## config.mk

```make
export PLATFORM = ihp-sg13g2
export DESIGN_NAME = down_counter_timer
export DESIGN_NICKNAME = d
export VERILOG_FILES = /design/src/rtl/down_counter_timer.sv
export SDC_FILE = /design/constraint.sdc
export NUM_CORES = 1
export LEC_CHECK = 0
export ABC_CLOCK_PERIOD_IN_PS = 1450
export BUFFER_PORTS_ARGS = -buffer_cell sg13g2_buf_2
export CAP_MARGIN = 10
export CORE_AREA = 22 22 85 88
export CTS_BUF_LIST = sg13g2_buf_8
export CTS_CLUSTER_DIAMETER = 40
export CTS_CLUSTER_SIZE = 5
export DETAILED_ROUTE_END_ITERATION = 10
export DIE_AREA = 0 0 107 110
export MAX_ROUTING_LAYER = Metal4
export PLACE_DENSITY = 0.8
export SLEW_MARGIN = 10
export SYNTH_ARGS = -nofsm -noshare
export SYNTH_HDL_FRONTEND = slang
export SYNTH_SLANG_ARGS = --single-unit
```

## constraint.sdc

```tcl
create_clock -name clk -period 1.45 [get_ports clk]
set_clock_uncertainty 0.15 [all_clocks]
set_input_delay 0.3625 -clock clk [delete_from_list [all_inputs] [get_ports clk]]
set_output_delay 0.3625 -clock clk [all_outputs]
set_load 0.03 [all_outputs]
```

## src/rtl/down_counter_timer.sv

```systemverilog
// down_counter_timer: loadable binary down-counter/timer with a one-clock
// terminal-count pulse, one-shot and auto-reload (periodic) modes.
// Optional feature: define PRESCALE_EN to add a prescaler so that q only
// decrements on every PRESC_DIV-th enabled edge while running.
module down_counter_timer #(
    parameter int WIDTH     = 8,
    parameter int PRESC_DIV = 4
) (
    input  logic             clk,
    input  logic             rst_n,
    input  logic             sync_clr,
    input  logic             load,
    input  logic [WIDTH-1:0] d,
    input  logic             enable,
    input  logic             auto_reload,
    output logic [WIDTH-1:0] q,
    output logic             tc,
    output logic             busy
);

    typedef enum logic {
        IDLE = 1'b0,
        RUN  = 1'b1
    } state_t;

    state_t           state;
    state_t           state_next;
    logic [WIDTH-1:0] reload_reg;
    logic [WIDTH-1:0] q_next;
    logic [WIDTH-1:0] reload_next;
    logic             tc_next;
    logic             dec_tick;

    // Reject parameter values the counter cannot honour.
    if (WIDTH < 2 || PRESC_DIV < 2) begin : g_param_check
        $error("down_counter_timer: WIDTH and PRESC_DIV must both be >= 2");
    end

`ifdef PRESCALE_EN
    localparam int PRESC_W = $clog2(PRESC_DIV);

    logic [PRESC_W-1:0] presc_cnt;
    logic [PRESC_W-1:0] presc_next;

    // A decrement is allowed only when the prescaler has counted a full period.
    assign dec_tick = (presc_cnt == PRESC_W'(PRESC_DIV - 1));

    // Prescaler advances on enabled RUN edges, restarts on clear or load, holds otherwise.
    always_comb begin
        presc_next = presc_cnt;
        if (sync_clr || load) begin
            presc_next = '0;
        end else if (state == RUN && enable) begin
            presc_next = dec_tick ? '0 : presc_cnt + 1'b1;
        end
    end

    // Prescaler register.
    always_ff @(posedge clk or negedge rst_n) begin
        if (!rst_n) begin
            presc_cnt <= '0;
        end else begin
            presc_cnt <= presc_next;
        end
    end
`else
    // Without the prescaler every enabled RUN edge is a decrement edge.
    assign dec_tick = 1'b1;
`endif

    // Next-state and datapath decisions, priority sync_clr > load > enable.
    always_comb begin
        state_next  = state;
        q_next      = q;
        reload_next = reload_reg;
        tc_next     = 1'b0;
        if (sync_clr) begin
            state_next  = IDLE;
            q_next      = '0;
            reload_next = '0;
        end else if (load) begin
            q_next      = d;
            reload_next = d;
            state_next  = (d != '0) ? RUN : IDLE;
        end else if (state == RUN && enable && dec_tick) begin
            if (q > WIDTH'(1)) begin
                q_next = q - 1'b1;
            end else if (q == WIDTH'(1)) begin
                tc_next = 1'b1;
                if (auto_reload) begin
                    q_next = reload_reg;
                end else begin
                    q_next     = '0;
                    state_next = IDLE;
                end
            end
        end
    end

    // FSM state register.
    always_ff @(posedge clk or negedge rst_n) begin
        if (!rst_n) begin
            state <= IDLE;
        end else begin
            state <= state_next;
        end
    end

    // Count, reload value and terminal-count pulse registers.
    always_ff @(posedge clk or negedge rst_n) begin
        if (!rst_n) begin
            q          <= '0;
            reload_reg <= '0;
            tc         <= 1'b0;
        end else begin
            q          <= q_next;
            reload_reg <= reload_next;
            tc         <= tc_next;
        end
    end

    assign busy = (state == RUN);

endmodule

```

==> flow_summary_export.csv, run 1 <==
group,metric,value,unit
outcome,status,"finished, final reports clean",
floorplan,ios,24,
clock_network,cts.clk_slew.worst_paths,0.03,ns
detailed_routing,dr.pass1.iters,4,
clock_network,holdBufCountCts,0,
floorplan,rows,17,
yosys,syn_nets,144,
yosys,yosysSeqAreaShare,43.99,%
placed_design,io_buffers,23,
detailed_routing,routed-wl-metal3,1604,um
critical_path,regToRegSetupSlack,0.09,ns
timing,finalMaxSlewViolations,0,
critical_path,critPathRequiredTime,1.29,ns
critical_path,regToRegEndpoint,"q[4]",
pwr,finalPower,1475,uW
floorplan,core,4041,sq um
yosys,avgSynthCellArea,15.42,sq um
critical_path,cp_slowest_cell,"nor4_2",
placed_design,post-dp-hpwl,3407,um
run,cap_violations,0,
critical_path,crit_family,"simple AND/OR/NAND/NOR gates",
pwr,leakagePower,0.1181,uW
hold_path,min_from,"reload_reg[6]",
critical_path,rr_startpoint,"q[4]",
yosys,ys_ff_latch,18,
clock_network,cts.sinks,18,
final_layout,ff_latch_area,881.8,sq um
final_layout,num_antenna_cells,0,
yosys,ys.flop_type,"dfrbpq_1",
global_routing,grt_overflow,0,
pwr,peakVddDrop,2.858,mV
timing,fmax,0.7327,GHz
yosys,netlist_area,2005,sq um
global_routing,antenna_found_initial,0,
final_layout,drive_above_1_share,19.05,%
clock_network,cts.path.max_buffers,2,
global_routing,grt_pass1_wl,6825,um
floorplan,die_area,11770,sq um
critical_path,worst-setup-path-type,"flop to flop",
critical_path,crit_fanout,8,
timing,finalSetupViolations,0,
detailed_routing,drc,0,
clock_network,cts_tree,"done",
final_layout,nFillCells,229,
clock_network,cts_resized,0,
critical_path,worstSetupStartpointType,"flop",
critical_path,path_cells,"nor4_2 > and2_1 > and3_1 > nand2_1 > a221oi_1",
detailed_routing,wl_metal4,289,um
global_routing,grt_max_degree,9,
detailed_routing,via_per_inst,6.607,
critical_path,cp-end-kind,"flop",
floorplan,taps,0,
floorplan,start_util,49.62,%
clock_network,cts_setup_buffers,0,
detailed_routing,postRouteAntennaNets,0,
yosys,ys_warn_count,1,
final_layout,syn2layout_area_growth,15.66,%
placed_design,gp_routability_congestion,0.5854,
yosys,synth_cells,130,
timing,fin_setup_tns,0,ns
timing,fin_crit,1.365,ns
timing,drv_fanout,0,
detailed_routing,wl_per_cell,24.93,um
hold_path,hold_class,"flop to flop",
critical_path,cp_data_arrival_time,1.21,ns
yosys,ys_types,24,
final_layout,multi_input_area,961.6,sq um
detailed_routing,metal2_length,2295,um
clock_network,cts_buffers,5,
critical_path,reg2regPathDepth,5,
clock_network,clk_latency,0.14,ns
clock_network,htreeDepth,2,
detailed_routing,drt_iter0_markers,123,
pwr,pwr_density_cell,636.2,nW/um^2
detailed_routing,dr.max_layer_used,"Metal4",
final_layout,fin_nets,182,
clock_network,cts_root_buf,"buf_8",
hold_path,holdPathStages,2,
final_layout,final_util,57.39,%
floorplan,die_y,110,um
timing,rsz0062_at_grt,"false",
critical_path,critPathBufInv,0,
timing,worstMarginPinSlew,0.2418,ns
hold_path,worstHoldEndpoint,"reload_reg[6]",
timing,slew_headroom,90.36,%
timing,hold_viol,0,
global_routing,grt_pass1_vias,1118,
detailed_routing,vias,1110,
critical_path,crit_start,"q[4]",
timing,fin_crit_sh,94.13,%
detailed_routing,totalWireLength,4189,um
critical_path,slowest_delay,0.24,ns
floorplan,die_width,107,um
global_routing,grt.total_usage,7.603,%
## kinds of logic after synthesis
| group | Yosys count | synth area share, % |
|---|---|---|
| and+or+nand+nor | 59 | 26.97 |
| DFF | 18 | 43.99 |
| xor gates and xnor gates | 1 | 0.7240 |
| AOI/OAI and AO/OA | 40 | 20.27 |
| buffers and inverters | 12 | 8.055 |
## cell type report
cell class | instances | area share [%]
Clock buffer | 5 | 5.086
Clock inverter | 2 | 0.4695
Inverter | 4 | 0.9390
Multi-Input combinational cell | 100 | 41.47
Sequential cell | 18 | 38.03
Timing Repair Buffer | 39 | 14.01
## synth_stat cells, types with 3 or more instances
master     n  area share (%)
a21oi_1   19             8.6
a221oi_1   6             4.3
a22oi_1    4             2.2
buf_1      3             1.1
buf_8      5             5.9
dfrbpq_1  18              44
inv_1      4             1.1
nand2_1   30              11
nand4_1    3             1.6
nor3_1     7             3.2
o21ai_1   10             4.5
## metrics by stage
step                setup slack, ns  std cells  hold WS (ns)  cell area, sq um
finish                      0.08510        168        0.1510              2319
detailed placement           0.1074        161        0.1459              2190
global route               0.003692        168        0.1738              2319
global placement             0.1596        161        0.1404              2190
floorplan                    0.1217        130        0.1277              2005
CTS                         0.09384        168        0.1538              2319
## cells in the final DEF, fill, tap and decap left out, types with 2 or more instances in the layout
cell type	n
o21ai_1	10
and2_1	2
buf_1	16
a221oi_1	6
nand2_1	30
nor3_1	7
a22oi_1	4
nor4_1	2
buf_8	5
dfrbpq_1	18
nand3b_1	2
nor4_2	2
or2_1	2
a21oi_1	19
buf_2	23
and3_1	2
nor2b_1	2
nor2_2	2
inv_1	6
nand4_1	3
## worst register-to-register path, stage by stage (launching register included)
cell,delay [ns]
dfrbpq_1,0.22
nor4_2,0.24
and2_1,0.23
and3_1,0.17
nand2_1,0.08
a221oi_1,0.14
## worst max-delay path by stage
stage / to / slack (ns) / cells past startpoint
2_1_floorplan: q[7] / 0.12 / 6
4_1_cts: q[4] / 0.09 / 5
3_3_place_gp: q[0] / 0.16 / 6
5_1_grt: q[4] / 0.004 / 5
6_report: q[4] / 0.09 / 5
3_5_place_dp: q[4] / 0.11 / 6
## layer usage
layer | global-route usage (%) | up-vias
Metal5 | - | -
Metal1 | - | 559
Metal2 | 15.65 | 488
Metal3 | 7.261 | 63
Metal4 | 0 | 0
## power breakdown
group          internal (uW)  switching, uW
Combinational            113            188
Sequential               739           36.5
Clock                    258            141
Total                   1110            365
Power figures use the tool's default switching activity.
==> run 2: changes to the inputs <==
- CELL_PAD_IN_SITES_DETAIL_PLACEMENT: default -> 0
- CELL_PAD_IN_SITES_GLOBAL_PLACEMENT: default -> 1
- CORE_AREA: 22 22 85 88 -> default
- CORE_MARGIN: default -> 20
- CORE_UTILIZATION: default -> 44
- DIE_AREA: 0 0 107 110 -> default
- PLACE_DENSITY: 0.8 -> 0.86
==> run 2 against run 1 <==
  * Non-clock buffer count up 1
  * Clock power fell by 2%
  * Critical path depth up 1
  * Maximum frequency up 3.2%
  * Cell count is 0.60% higher
==> flow_summary_export.csv, run 2 (synthesized netlist as in run 1, its figures left out) <==
group,metric,value,unit
outcome,status,"finished, final reports clean",
critical_path,crit_start,"q[2]",
timing,fmax,0.7562,GHz
global_routing,antenna_found_initial,0,
clock_network,cts.path.max_buffers,2,
final_layout,fin_nets,183,
detailed_routing,drt_iter0_markers,59,
pwr,peakVddDrop,3.165,mV
critical_path,critPathRequiredTime,1.29,ns
critical_path,crit_family,"simple AND/OR/NAND/NOR gates",
placed_design,gp_routability_congestion,0.6443,
detailed_routing,drc,0,
clock_network,htreeDepth,2,
placed_design,io_buffers,23,
timing,rsz0062_at_grt,"false",
timing,slew_headroom,90.07,%
floorplan,start_util,46.43,%
critical_path,path_cells,"nor4_2 > a21oi_1 > nor2_2 > buf_1 > nor3_1 > a221oi_1",
timing,worstMarginPinSlew,0.2491,ns
clock_network,cts_tree,"done",
detailed_routing,totalWireLength,4270,um
critical_path,reg2regPathDepth,6,
timing,hold_viol,0,
detailed_routing,wl_metal4,145,um
critical_path,regToRegEndpoint,"q[4]",
clock_network,cts_root_buf,"buf_8",
clock_network,cts.clk_slew.worst_paths,0.02,ns
hold_path,min_from,"reload_reg[6]",
critical_path,rr_startpoint,"q[2]",
clock_network,clk_latency,0.14,ns
timing,fin_crit_sh,91.20,%
detailed_routing,wl_per_cell,25.27,um
critical_path,worstSetupStartpointType,"flop",
critical_path,worst-setup-path-type,"flop to flop",
pwr,leakagePower,0.1333,uW
detailed_routing,postRouteAntennaNets,0,
critical_path,crit_fanout,8,
detailed_routing,via_per_inst,6.497,
timing,finalSetupViolations,0,
global_routing,grt_pass1_wl,7171,um
global_routing,grt_pass1_vias,1169,
floorplan,die_area,11560,sq um
timing,whs,0.1511,ns
floorplan,taps,0,
final_layout,syn2layout_area_growth,16.11,%
timing,drv_fanout,0,
hold_path,hold_class,"flop to flop",
detailed_routing,dr.pass1.iters,4,
timing,fin_setup_tns,0,ns
timing,finalMaxSlewViolations,0,
critical_path,regToRegSetupSlack,0.13,ns
detailed_routing,routed-wl-metal3,1849,um
clock_network,cts_buffers,5,
global_routing,grt_max_degree,9,
floorplan,ios,24,
hold_path,holdPathStages,2,
clock_network,cts.sinks,18,
critical_path,slowest_delay,0.24,ns
run,cap_violations,0,
global_routing,grt.total_usage,8.181,%
floorplan,die_y,107.5,um
critical_path,cp_slowest_cell,"nor4_2",
final_layout,layout_common_cells,"nand2_1 (30), buf_2 (23), a21oi_1 (19), dfrbpq_1 (18), buf_1 (17)",
global_routing,grt_overflow,0,
detailed_routing,vias,1098,
critical_path,critPathBufInv,1,
final_layout,mostFrequentLayoutCell,"nand2_1",
floorplan,rows,17,
floorplan,core,4318,sq um
detailed_routing,metal2_length,2275,um
critical_path,cp_data_arrival_time,1.17,ns
critical_path,cp-end-kind,"flop",
placed_design,post-dp-hpwl,3492,um
pwr,pwr_density_cell,632.5,nW/um^2
floorplan,die_width,107.5,um
final_layout,num_antenna_cells,0,
final_layout,drive_above_1_share,19.53,%
timing,fin_crit,1.322,ns
hold_path,worstHoldEndpoint,"reload_reg[6]",
-- run 2: cell types whose count changed in the layout (fill, tap and decap cells not counted) --
| cell | previous run | this run |
|---|---|---|
| and2_1 | 2 | 1 |
| and2_2 | 0 | 1 |
| buf_1 | 16 | 17 |
-- run 2: worst max path at each step --
stage	to	slack [ns]	depth (start not counted)
2_1_floorplan	q[7]	0.12	6
3_3_place_gp	q[1]	0.15	6
3_5_place_dp	q[4]	0.13	5
4_1_cts	q[4]	0.11	5
5_1_grt	q[4]	0.01	6
6_report	q[4]	0.13	6
-- run 2: layout make-up --
type                            count  area [sq um]
Fill cell                         264          1990
Multi-Input combinational cell    100         963.4
Sequential cell                    18         881.8
Timing Repair Buffer               40         332.0
Clock buffer                        5         117.9
Inverter                            4         21.77
Clock inverter                      2         10.89
-- run 2: report_power, final --
group / switching, uW / internal (uW) / total (uW)
sequential: 30.6 / 739 / 770
clock: 132 / 257 / 390
combinational: 196 / 117 / 313
total: 359 / 1110 / 1470
-- run 2: per-layer routing --
metal | part of all wire (%) | GRT usage, % | vias up
Metal1 | - | - | 564
Metal5 | 0 | - | -
Metal2 | 53 | 15.26 | 510
Metal3 | 43 | 9.008 | 24
Metal4 | 3.4 | 0 | 0
-- run 2: repair_timing --
item	CTS	global route
hold buffers	0	0
setup endpoints to repair	0	2
setup buffers	0	0
resized for setup	0	1
-- run 2: through the flow --
| stage | area [sq um] | utilization [%] | power [uW] | setup WS [ns] | instances |
|---|---|---|---|---|---|
| floorplan | 2005 | - | 998.3 | 0.1217 | 130 |
| global placement | 2197 | 50.88 | 1079 | 0.1523 | 162 |
| detailed placement | 2197 | 50.88 | 1088 | 0.1256 | 162 |
| CTS | 2326 | 53.87 | 1479 | 0.1138 | 169 |
| global route | 2328 | 53.91 | 1544 | 0.01485 | 169 |
| finish | 2328 | 53.91 | 1472 | 0.1276 | 169 |
-- run 2: tightest hold or removal path: stages (launching register included) --
cell	delay [ns]
dfrbpq_1	0.17
nand2_1	0.04
a21oi_1	0.05
==> run 3: changes to the inputs <==
- HOLD_SLACK_MARGIN: default -> 0.05
- PLACE_DENSITY: 0.86 -> default
- PLACE_DENSITY_LB_ADDON: default -> 0.1
==> run 3 against run 2 <==
  * Worst hold slack improved by 0.00081 ns
  * Critical endpoint unchanged
  * Global-route usage decreased by 0.39 points
  * Critical path depth down 1
  * Clock power up 1%
  * Non-clock buffer count fell by 1
  * Critical path type unchanged
==> flow_summary_export.csv, run 3 (synthesized netlist as in run 1, its figures left out) <==
group,metric,value,unit
critical_path,crit_family,"simple AND/OR/NAND/NOR gates",
detailed_routing,metal2_length,2161,um
global_routing,grt_overflow,0,
detailed_routing,via_per_inst,6.363,
clock_network,holdBufCountCts,0,
timing,rsz0062_at_grt,"false",
hold_path,min_from,"reload_reg[6]",
global_routing,grt.total_usage,7.790,%
floorplan,ios,24,
global_routing,grt_max_degree,9,
timing,whs,0.1519,ns
detailed_routing,wl_metal4,73,um
floorplan,die_y,107.5,um
critical_path,critPathBufInv,0,
floorplan,core,4318,sq um
global_routing,grt-busiest-layer,"Metal2",
floorplan,taps,0,
detailed_routing,postRouteAntennaNets,0,
pwr,finalPower,1474,uW
timing,finalSetupViolations,0,
clock_network,cts_resized,0,
final_layout,syn2layout_area_growth,15.75,%
global_routing,use_metal2,13.52,%
clock_network,cts.path.max_buffers,2,
final_layout,final_util,53.74,%
critical_path,crit_fanout,8,
timing,slew_headroom,90.52,%
run,cap_violations,0,
detailed_routing,routed-wl-metal3,2010,um
timing,fin_crit_sh,92.08,%
placed_design,post-dp-hpwl,3445,um
floorplan,rows,17,
clock_network,cts.clk_slew.worst_paths,0.03,ns
critical_path,rr_startpoint,"q[4]",
final_layout,num_antenna_cells,0,
timing,hold_viol,0,
final_layout,fin_nets,182,
hold_path,hold_class,"flop to flop",
critical_path,worstSetupStartpointType,"flop",
placed_design,placed_cells,161,
clock_network,cts_buffers,5,
outcome,status,"finished, final reports clean",
clock_network,cts_setup_buffers,0,
timing,drv_fanout,0,
final_layout,ff_latch_area,881.8,sq um
timing,fin_setup_tns,0,ns
pwr,leakagePower,0.1336,uW
timing,worstMarginPinSlew,0.2377,ns
final_layout,nFillCells,258,
final_layout,mostFrequentLayoutCell,"nand2_1",
critical_path,critPathRequiredTime,1.30,ns
global_routing,antenna_found_initial,0,
detailed_routing,drt_iter0_markers,52,
detailed_routing,vias,1069,
global_routing,metal3_usage,9.333,%
timing,fin_crit,1.335,ns
floorplan,start_util,46.43,%
critical_path,worst-setup-path-type,"flop to flop",
clock_network,clk_latency,0.14,ns
clock_network,htreeDepth,2,
placed_design,io_buffers,23,
critical_path,crit_start,"q[4]",
global_routing,grt_use_metal4,0,%
global_routing,grt_pass1_wl,6811,um
timing,finalMaxSlewViolations,0,
floorplan,die_width,107.5,um
detailed_routing,wl_per_cell,25.26,um
clock_network,cts.sinks,18,
final_layout,multi_input_area,961.6,sq um
pwr,peakVddDrop,5.056,mV
timing,fmax,0.7490,GHz
critical_path,cp_data_arrival_time,1.19,ns
final_layout,finalNonFillerCells,168,
critical_path,cp_slowest_cell,"nor4_2",
critical_path,cp-end-kind,"flop",
floorplan,die_area,11560,sq um
critical_path,path_cells,"nor4_2 > and2_1 > and3_1 > nand2_1 > a221oi_1",
global_routing,grt_pass1_vias,1148,
detailed_routing,drc,0,
clock_network,cts_tree,"done",
final_layout,layout_common_cells,"nand2_1 (30), buf_2 (24), a21oi_1 (19), dfrbpq_1 (18), buf_1 (15)",
detailed_routing,dr.pass1.iters,4,
pwr,pwr_density_cell,635.0,nW/um^2
detailed_routing,totalWireLength,4244,um
placed_design,gp_routability_congestion,0.6198,
final_layout,drive_above_1_share,19.64,%
critical_path,slowest_delay,0.24,ns
clock_network,cts_root_buf,"buf_8",
==> run 3: cell count changes in the layout (fill, tap and decap cells not counted) <==
cell    delta
and2_1     +1
and2_2     -1
buf_2      +1
buf_1      -2
==> run 3: tightest hold or removal path, delay by kind of cell, from the launching register on <==
kind            cells  cell delay (ns)
compound gates      1             0.05
flops               1             0.18
simple gates        1             0.04
==> run 3: metal layers <==
layer   vias up  part of all wire, %
Metal1      558                    -
Metal2      493                   51
Metal3       18                   47
Metal4        0                  1.7
Metal5        -                    0
==> run 3: area by class of cell <==
cell class | instances | area share, %
repair buffers | 39 | 14.07
multi-input cells | 100 | 41.44
clock buffers | 5 | 5.082
inverters | 4 | 0.9382
clock inverters | 2 | 0.4691
flip-flops and latches | 18 | 38.00
==> run 3: path summary, 6_finish.rpt <==
path / to / slack [ns] / depth (start not counted)
worst max-delay path: q[4] / 0.11 / 5
worst min-delay path: reload_reg[6] / 0.15 / 2
worst max register to register: q[4] / 0.11 / 5
worst min register to register: reload_reg[6] / 0.15 / 2
max in group asynchronous: q[3] / 0.61 / 2
min in group asynchronous: reload_reg[7] / 0.28 / 1
==> run 3: through the flow <==
step | area [sq um] | setup WS (ns)
2_1_floorplan | 2005 | 0.1217
3_3_place_gp | 2192 | 0.1387
3_5_place_dp | 2192 | 0.1373
4_1_cts | 2321 | 0.1218
5_1_grt | 2321 | 0.0006309
6_report | 2321 | 0.1149
==> run 3: where the power goes <==
part	total, uW	internal, uW	switching [uW]
combinational	308	115	193
clock	394	258	137
sequential	771	739	31.8
